--- config.mk ---
export PLATFORM = asap7
export DESIGN_NAME = hlsm_job_feeder
export DESIGN_NICKNAME = d
export VERILOG_FILES = /design/src/rtl/hlsm_job_feeder.sv
export SDC_FILE = /design/constraint.sdc
export NUM_CORES = 1
export LEC_CHECK = 0
export ABC_AREA = 1
export BUFFER_PORTS_ARGS = -buffer_cell BUFx2_ASAP7_75t_R
export CORE_ASPECT_RATIO = 1.1
export CORE_UTILIZATION = 50
export CORNER = TC
export CTS_BUF_LIST = BUFx2_ASAP7_75t_R
export DETAILED_ROUTE_END_ITERATION = 10
export GPL_TIMING_DRIVEN = 0
export PLACE_DENSITY = 0.78
export SETUP_SLACK_MARGIN = 40.0
export SYNTH_ARGS = -nofsm -noshare
export SYNTH_HDL_FRONTEND = slang
export SYNTH_SLANG_ARGS = --single-unit
--- constraint.sdc ---
# times in ps, capacitances in fF
create_clock -name Clk -period 490 [get_ports Clk]
set_input_delay 73.5 -clock Clk [delete_from_list [all_inputs] [get_ports Clk]]
set_output_delay 73.5 -clock Clk [all_outputs]
set_load 3 [all_outputs]
--- src/rtl/hlsm_job_feeder.sv ---
// hlsm_job_feeder: operand FIFO, single-job launcher and result register
// that sit in front of the HLSM datapath core (Start/Done handshake).
// Optional watchdog: define HLSM_FEED_TIMEOUT_EN to add timeout_err and
// abandon jobs whose WAIT phase lasts TIMEOUT_CYC cycles.
module hlsm_job_feeder #(
  parameter int FIFO_DEPTH  = 4,
  parameter int CORE_LAT    = 6,
  parameter int TIMEOUT_CYC = 64
) (
  input  logic        Clk,
  input  logic        Rst,
  input  logic        in_valid,
  output logic        in_ready,
  input  logic [15:0] in_a,
  input  logic [15:0] in_b,
  input  logic [15:0] in_c,
  output logic        core_start,
  input  logic        core_done,
  output logic [15:0] core_a,
  output logic [15:0] core_b,
  output logic [15:0] core_c,
  input  logic [7:0]  core_z,
  input  logic [15:0] core_x,
  output logic        out_valid,
  input  logic        out_ready,
  output logic [7:0]  out_z,
  output logic [15:0] out_x,
  output logic [15:0] job_cnt,
  output logic        busy
`ifdef HLSM_FEED_TIMEOUT_EN
  ,
  output logic        timeout_err
`endif
);

  localparam int AW  = $clog2(FIFO_DEPTH);
  localparam int WCW = $clog2(CORE_LAT + 1);

  typedef enum logic [1:0] {
    IDLE  = 2'd0,
    START = 2'd1,
    WAIT  = 2'd2
  } state_t;

  state_t         state_q, state_d;
  logic [47:0]    fifo_mem [FIFO_DEPTH];
  logic [AW:0]    wr_ptr, rd_ptr;
  logic           fifo_empty, fifo_full;
  logic           push, pop, capture, timeout_hit;
  logic           wait_done;
  logic [WCW-1:0] wait_cnt;

`ifdef HLSM_FEED_TIMEOUT_EN
  localparam int TCW = $clog2(TIMEOUT_CYC + 1);
  logic [TCW-1:0] to_cnt;
`endif

  // Extra pointer bit tells full from empty when the index bits match.
  assign fifo_empty = (wr_ptr == rd_ptr);
  assign fifo_full  = (wr_ptr[AW] != rd_ptr[AW]) && (wr_ptr[AW-1:0] == rd_ptr[AW-1:0]);
  // Held low while Rst is asserted so every output reads 0 during reset.
  assign in_ready   = !Rst && !fifo_full;
  assign push       = in_valid && in_ready;
  assign busy       = (state_q != IDLE) || !fifo_empty;
  assign wait_done  = (wait_cnt == WCW'(CORE_LAT));

  // FSM state register
  always_ff @(posedge Clk) begin
    if (Rst) state_q <= IDLE;
    else     state_q <= state_d;
  end

  // FSM next-state logic
  always_comb begin
    state_d = state_q;
    case (state_q)
      IDLE:    if (!fifo_empty) state_d = START;
      START:   state_d = WAIT;
      WAIT:    if (capture || timeout_hit) state_d = IDLE;
      default: state_d = IDLE;
    endcase
  end

  // FSM outputs: launch pulse, FIFO pop, result capture, watchdog expiry
  always_comb begin
    core_start  = 1'b0;
    pop         = 1'b0;
    capture     = 1'b0;
    timeout_hit = 1'b0;
    case (state_q)
      IDLE:  pop = !fifo_empty;
      START: core_start = 1'b1;
      WAIT: begin
        // Done is only honoured once the minimum latency has elapsed and the
        // result slot is free (or being emptied this very cycle).
        capture = wait_done && core_done && (!out_valid || out_ready);
`ifdef HLSM_FEED_TIMEOUT_EN
        timeout_hit = !capture && (to_cnt == TCW'(TIMEOUT_CYC - 1));
`endif
      end
      default: ;
    endcase
  end

  // FIFO pointers; push and pop may coincide
  always_ff @(posedge Clk) begin
    if (Rst) begin
      wr_ptr <= '0;
      rd_ptr <= '0;
    end else begin
      if (push) wr_ptr <= wr_ptr + (AW + 1)'(1);
      if (pop)  rd_ptr <= rd_ptr + (AW + 1)'(1);
    end
  end

  // FIFO storage, packed as {a, b, c}
  always_ff @(posedge Clk) begin
    if (push) fifo_mem[wr_ptr[AW-1:0]] <= {in_a, in_b, in_c};
  end

  // Operand registers: loaded only on the IDLE->START pop, held for the job
  always_ff @(posedge Clk) begin
    if (Rst) begin
      core_a <= '0;
      core_b <= '0;
      core_c <= '0;
    end else if (pop) begin
      {core_a, core_b, core_c} <= fifo_mem[rd_ptr[AW-1:0]];
    end
  end

  // Minimum-latency counter, cleared in START and saturating at CORE_LAT
  always_ff @(posedge Clk) begin
    if (Rst)                                wait_cnt <= '0;
    else if (state_q == START)              wait_cnt <= '0;
    else if (state_q == WAIT && !wait_done) wait_cnt <= wait_cnt + WCW'(1);
  end

  // Result register and completed-job counter
  always_ff @(posedge Clk) begin
    if (Rst) begin
      out_valid <= 1'b0;
      out_z     <= '0;
      out_x     <= '0;
      job_cnt   <= '0;
    end else if (capture) begin
      out_valid <= 1'b1;
      out_z     <= core_z;
      out_x     <= core_x;
      job_cnt   <= job_cnt + 16'd1;
    end else if (out_valid && out_ready) begin
      out_valid <= 1'b0;
    end
  end

`ifdef HLSM_FEED_TIMEOUT_EN
  // Watchdog: counts WAIT cycles; a tripped job is dropped and the flag sticks
  always_ff @(posedge Clk) begin
    if (Rst) begin
      to_cnt      <= '0;
      timeout_err <= 1'b0;
    end else begin
      if (state_q == START)     to_cnt <= '0;
      else if (state_q == WAIT) to_cnt <= to_cnt + TCW'(1);
      if (timeout_hit) timeout_err <= 1'b1;
    end
  end
`endif

endmodule

# ---- Word-level counts from Yosys, hierarchy flattened
# Memories as Yosys holds them, arrays and structs flattened. A register that Yosys moved wholly into a read port is not among the register bits.
# Index checks and enable logic that the tools add are counted.
dict set report totals {
  register_bits 52
  mem_bits_rw 192
  inputBits 77
  output_inout_bits 92
  word_cells 50
  n_memories 1
}
dict set report op_classes {
  add_sub_neg 4
  n_eq_ne 8
  n_mux 10
  reduce_logical 19
}
# name words width rd rd_clocked_by_memory_dff write_ports line_no
set mem_list {}
lappend mem_list {fifo_mem 4 48 1 1 1 46} ;# logic [47:0] fifo_mem [FIFO_DEPTH];
# operator count
set ops {}
lappend ops {{16-bit by 1-bit adder with 16-bit output (second input constant)} 1}
lappend ops {{3-bit by 1-bit adder with 3-bit output (second input constant)} 3}
lappend ops {{1-bit logical AND} 7}
lappend ops {{1-bit 2-to-1 mux} 7}
lappend ops {{2-bit one-hot mux with 3 select lines} 1}
lappend ops {{1-bit logical NOT} 5}
lappend ops {{2-bit 2-to-1 mux} 2}
lappend ops {{2-bit inequality test (second input constant)} 2}
lappend ops {{2-bit nonzero test} 2}
lappend ops {{3-bit equality test} 1}
lappend ops {{3-bit equality test (second input constant)} 1}
lappend ops {{2-bit by 1-bit equality test with 1-bit output (second input constant)} 1}
lappend ops {{2-bit equality test} 1}
lappend ops {{2-bit equality test (second input constant)} 1}
lappend ops {{2-bit logical NOT} 1}
lappend ops {{1-bit logical OR} 2}
lappend ops {{2-bit AND reduction} 1}
lappend ops {{2-bit OR reduction} 1}
lappend ops {{1-bit inequality test} 1}

# ---- Logic depth before layout (Yosys ltp)
dict set report depth {
  depth_word 7
  ltp_mapped 10
  mapped_depth_nobuf 8
}

# ---- Worst setup path before layout
# No wires, ideal clock.
dict set report synth_path {
  kind {flip-flop to flip-flop}
  start {register wr_ptr[1]}
  end {memory fifo_mem[0][27]}
  setup_ps 21.4
  t_arrival_ps 280.7
  t_required_ps 468.6
  setup_slack_ps 187.9
  path_stages_with_launch 10
  n_path_buf 2
  synth_period_minus_slack_ps 302.1
  cell_sequence {DFFHQNx1 > XOR2x2 > NOR2x1 > AOI21x1 > NAND2x2 > INVx3 > NAND2x2 > BUFx6f > BUFx6f > OAI21x1}
}
dict set report synth_between {
  elab_chain_len 7
}
# item line_no
set synth_rtl {}
lappend synth_rtl {{start, declared} 47} ;# logic [AW:0] wr_ptr, rd_ptr;
lappend synth_rtl {{start signal, assigned} 111} ;# if (push) wr_ptr <= wr_ptr + (AW + 1)'(1);
lappend synth_rtl {{2-bit equality test} 60} ;# assign fifo_full = (wr_ptr[AW] != rd_ptr[AW]) && (wr_ptr[AW-1:0] == rd_ptr[AW-1:0]);
lappend synth_rtl {{1-bit logical AND} 60}
lappend synth_rtl {{1-bit logical NOT} 62} ;# assign in_ready = !Rst && !fifo_full;
lappend synth_rtl {{1-bit logical AND} 62}
lappend synth_rtl {{via in_ready} 13} ;# output logic in_ready,
lappend synth_rtl {{1-bit logical AND} 63} ;# assign push = in_valid && in_ready;
lappend synth_rtl {{1-bit 2-to-1 mux} 118} ;# if (push) fifo_mem[wr_ptr[AW-1:0]] <= {in_a, in_b, in_c};
lappend synth_rtl {{1-bit 2-to-1 mux (not written as such)} 118}
lappend synth_rtl {{end, declared} 46}
# The timed path passes the listed nets, and every way through them passes these cells.

# ---- Final worst setup path
dict set report layout_path {
  start {register rd_ptr[0]}
  end {output in_ready}
}
dict set report layout_between {
  elab_chain_len 4
}
# item line_no
set layout_rtl {}
lappend layout_rtl {{start, declared} 47}
lappend layout_rtl {{start signal, assigned} 112} ;# if (pop) rd_ptr <= rd_ptr + (AW + 1)'(1);
lappend layout_rtl {{2-bit equality test} 60}
lappend layout_rtl {{1-bit logical AND} 60}
lappend layout_rtl {{1-bit logical NOT} 62}
lappend layout_rtl {{1-bit logical AND} 62}
lappend layout_rtl {{end, declared} 13}
# No other way between the ends.

==> metrics.txt <==
crit path max fanout 9; CTS root buffer BUFx2; Syn Std Cell Area 206 um^2; fin. max-slew vios 0; FP Rows 78; total I/O pin count 169; fillers 2056; Fin. Hold Viols 0; DRC violations left 0; top_reg_cell synth DFFHQNx1; FF+latch count, synth 292; M4 WL 454 um; min Tclk post-route 377 ps; H-Tree Depth 2; family with the most delay on the worst path buffers and inverters; sequential cell area 85.1 um^2; Setup Fix Bufs, Post-CTS 0; pwr dens 9940 mW/mm^2; hold path endpoint fifo_mem[3][22]; gr usage total 10.9%; first-pass GRT wire length 6960 um; CTS buffer count 50; Routed Wire Length 4470 um; reg2reg setup slack 151 ps; die extent in x 21.4 um; CP max stage delay 52 ps; outcome complete, no violations; top post-synthesis cells by count 443 x OAI21x1, 349 x INVx1, 292 x DFFHQNx1, 112 x AOI21x1, 99 x BUFx2; Worst Hold Launch in_b[6]; critical path class reg -> out; Tightest Pin Transition 91.6 ps; CTS clock-pin slew for the worst setup and hold paths 26 ps; Final HPWL DP 3280 um; maximum VDD drop 2.61 mV; DP Worst Slack 163 ps; Layout Nets 2004; count leader, synth OAI21x1; Initial Util 50.7%; worst skew pair latency 108 ps; RR Startpoint rd_ptr[0]; DR vias 14677; R2R cell count 9; setup_tns 0 ps; Setup violations, final 0; number of DRC markers in iteration 0 142; vias in the first global route 13775; Routed Antenna Nets 0; cells along the critical path BUFx2 > XOR2x1 > NOR2x1 > AOI21x1 > BUFx2; CP startpoint kind flip-flop; 1st-pass router iterations 3; async set-reset flop share out of synthesis 0%; final setup margin 113 ps; fraction of layout cells with a size suffix above 1 26.7%; Critical Path RT 417 ps; Final Power 2.33 mW; Hold Crit Depth 4; Port Buffers 168; RePlAce Congestion 0.550; area grow syn2layout 13.7%; Leak 200 nW; Multi-input gate area 96.4 um^2; wire per inst 2.12 um; Via density 6.97; Final Cycle Share 77.0%; fin util 57.6%; Die ar. 498 um^2; cell mode on critical path BUFx2; Core ar. 407 um^2; Hold WC Path Type in -> reg; WP data arrival 304 ps; Critical Path Sink Type output pin; Slew HR 71.4%; Synthesis Warnings 1; Buf/Inv on CP 2; Post-Synthesis Cells 1623; unrepaired setup endpoints after global routing false; area leader, netlist DFFHQNx1; DR WL M3 2220 um; Max-Cap Viols 0; slowest CP cell DFFHQNx1; sequential share of the synthesized area 41.3%; Mean Syn Cell Area 0.127 um^2; minimum hold slack 15.0 ps; n_diodes 0; syn_nets 1700; max frequency 2650 MHz; FF-to-FF End fifo_mem[1][42]; M2 WL 1680 um; largest net degree at the start of global routing 14; die height 23.3 um; CTS Buffer Depth 3; CTS tree built; Synth cell types 24; total gr overflow 0; main area contributors after synthesis DFFHQNx1 41%, OAI21x1 25%, INVx1 7.4%; skew final 9.87 ps; Synth top area share 41.3%; CTS Sinks 292
[worst reg2reg max path: cells and delay by family (launching register included)]
family | cells | stage delay (ps)
AND/OR/NAND/NOR | 2 | 44
AO/OA/AOI/OAI | 3 | 56
buffers and inverters | 3 | 131
flip-flops | 1 | 51
XOR/XNOR | 1 | 38
[cells by family after synthesis]
| family | share of synthesized area, % |
|---|---|
| and+or+nand+nor | 7.10 |
| buffers and inverters | 12.0 |
| AOI/OAI and AO/OA | 39.2 |
| DFF | 41.3 |
| xor gates and xnor gates | 0.473 |
[per-stage QoR]
stage / instances / instance area, um^2
floorplan: 1623 / 206
global placement: 1947 / 223
detailed placement: 1947 / 223
CTS: 2094 / 234
global route: 2105 / 235
finish: 2105 / 235
[layer usage]
| metal | vias up | part of all wire [%] | global-route usage, % |
|---|---|---|---|
| M1 | 5807 | - | - |
| M2 | 7987 | 38 | 24.6 |
| M3 | 745 | 50 | 23.0 |
| M4 | 138 | 10 | 2.94 |
| M5 | 0 | 2.6 | 2.22 |
| M6 | 0 | 0 | 0 |
| M7 | - | 0 | 0 |
[cell usage in the layout, fill, tap and decap left out, types with 12 or more instances in the layout]
cell type,Yosys,final
OAI21x1,443,443
BUFx2,99,422
INVx1,349,349
DFFHQNx1,292,292
AOI21x1,112,112
NOR2x1,82,82
OA21x2,52,52
AO21x1,51,51
AO22x1,48,48
NAND2x1,29,29
AND2x2,14,14
BUFx6f,12,12
[how the worst max path moves through the flow]
stage               from               to  slack, ps  cells after the start
2_1_floorplan  wr_ptr[1]  fifo_mem[0][27]        188                      9
3_3_place_gp   rd_ptr[0]  fifo_mem[2][31]        164                      9
3_5_place_dp   rd_ptr[0]  fifo_mem[2][43]        163                      9
4_1_cts        rd_ptr[0]         in_ready        104                      5
5_1_grt        rd_ptr[0]         in_ready         89                      5
6_report       rd_ptr[0]         in_ready        113                      5
[what timing repair did]
action	4_1_cts	5_1_grt
hold endpoints to repair	217	25
resized for setup	0	0
hold buffers	73	11
[flip-flops by register name (all words and copies together), names as in the netlist, 8 cells and up]
name	flops
core_a	16
out_x	16
fifo_mem	192
core_c	16
job_cnt	16
core_b	16
out_z	8
[report_power, final]
group | total (mW) | switching (mW) | internal, mW
Sequential | 1.01 | 0.0543 | 0.960
Combinational | 0.927 | 0.604 | 0.323
Clock | 0.389 | 0.245 | 0.145
[area by class of cell]
cell class | count | share of cell area, %
buffer | 116 | 4.01
clock buffer | 71 | 2.21
clock inverter | 3 | 0.0870
inverter | 350 | 6.54
multi-input combinational | 865 | 41.1
sequential | 292 | 36.3
tap | 156 | 1.94
timing repair buffer | 252 | 7.83
No activity file was read; power rests on OpenSTA's default activity.
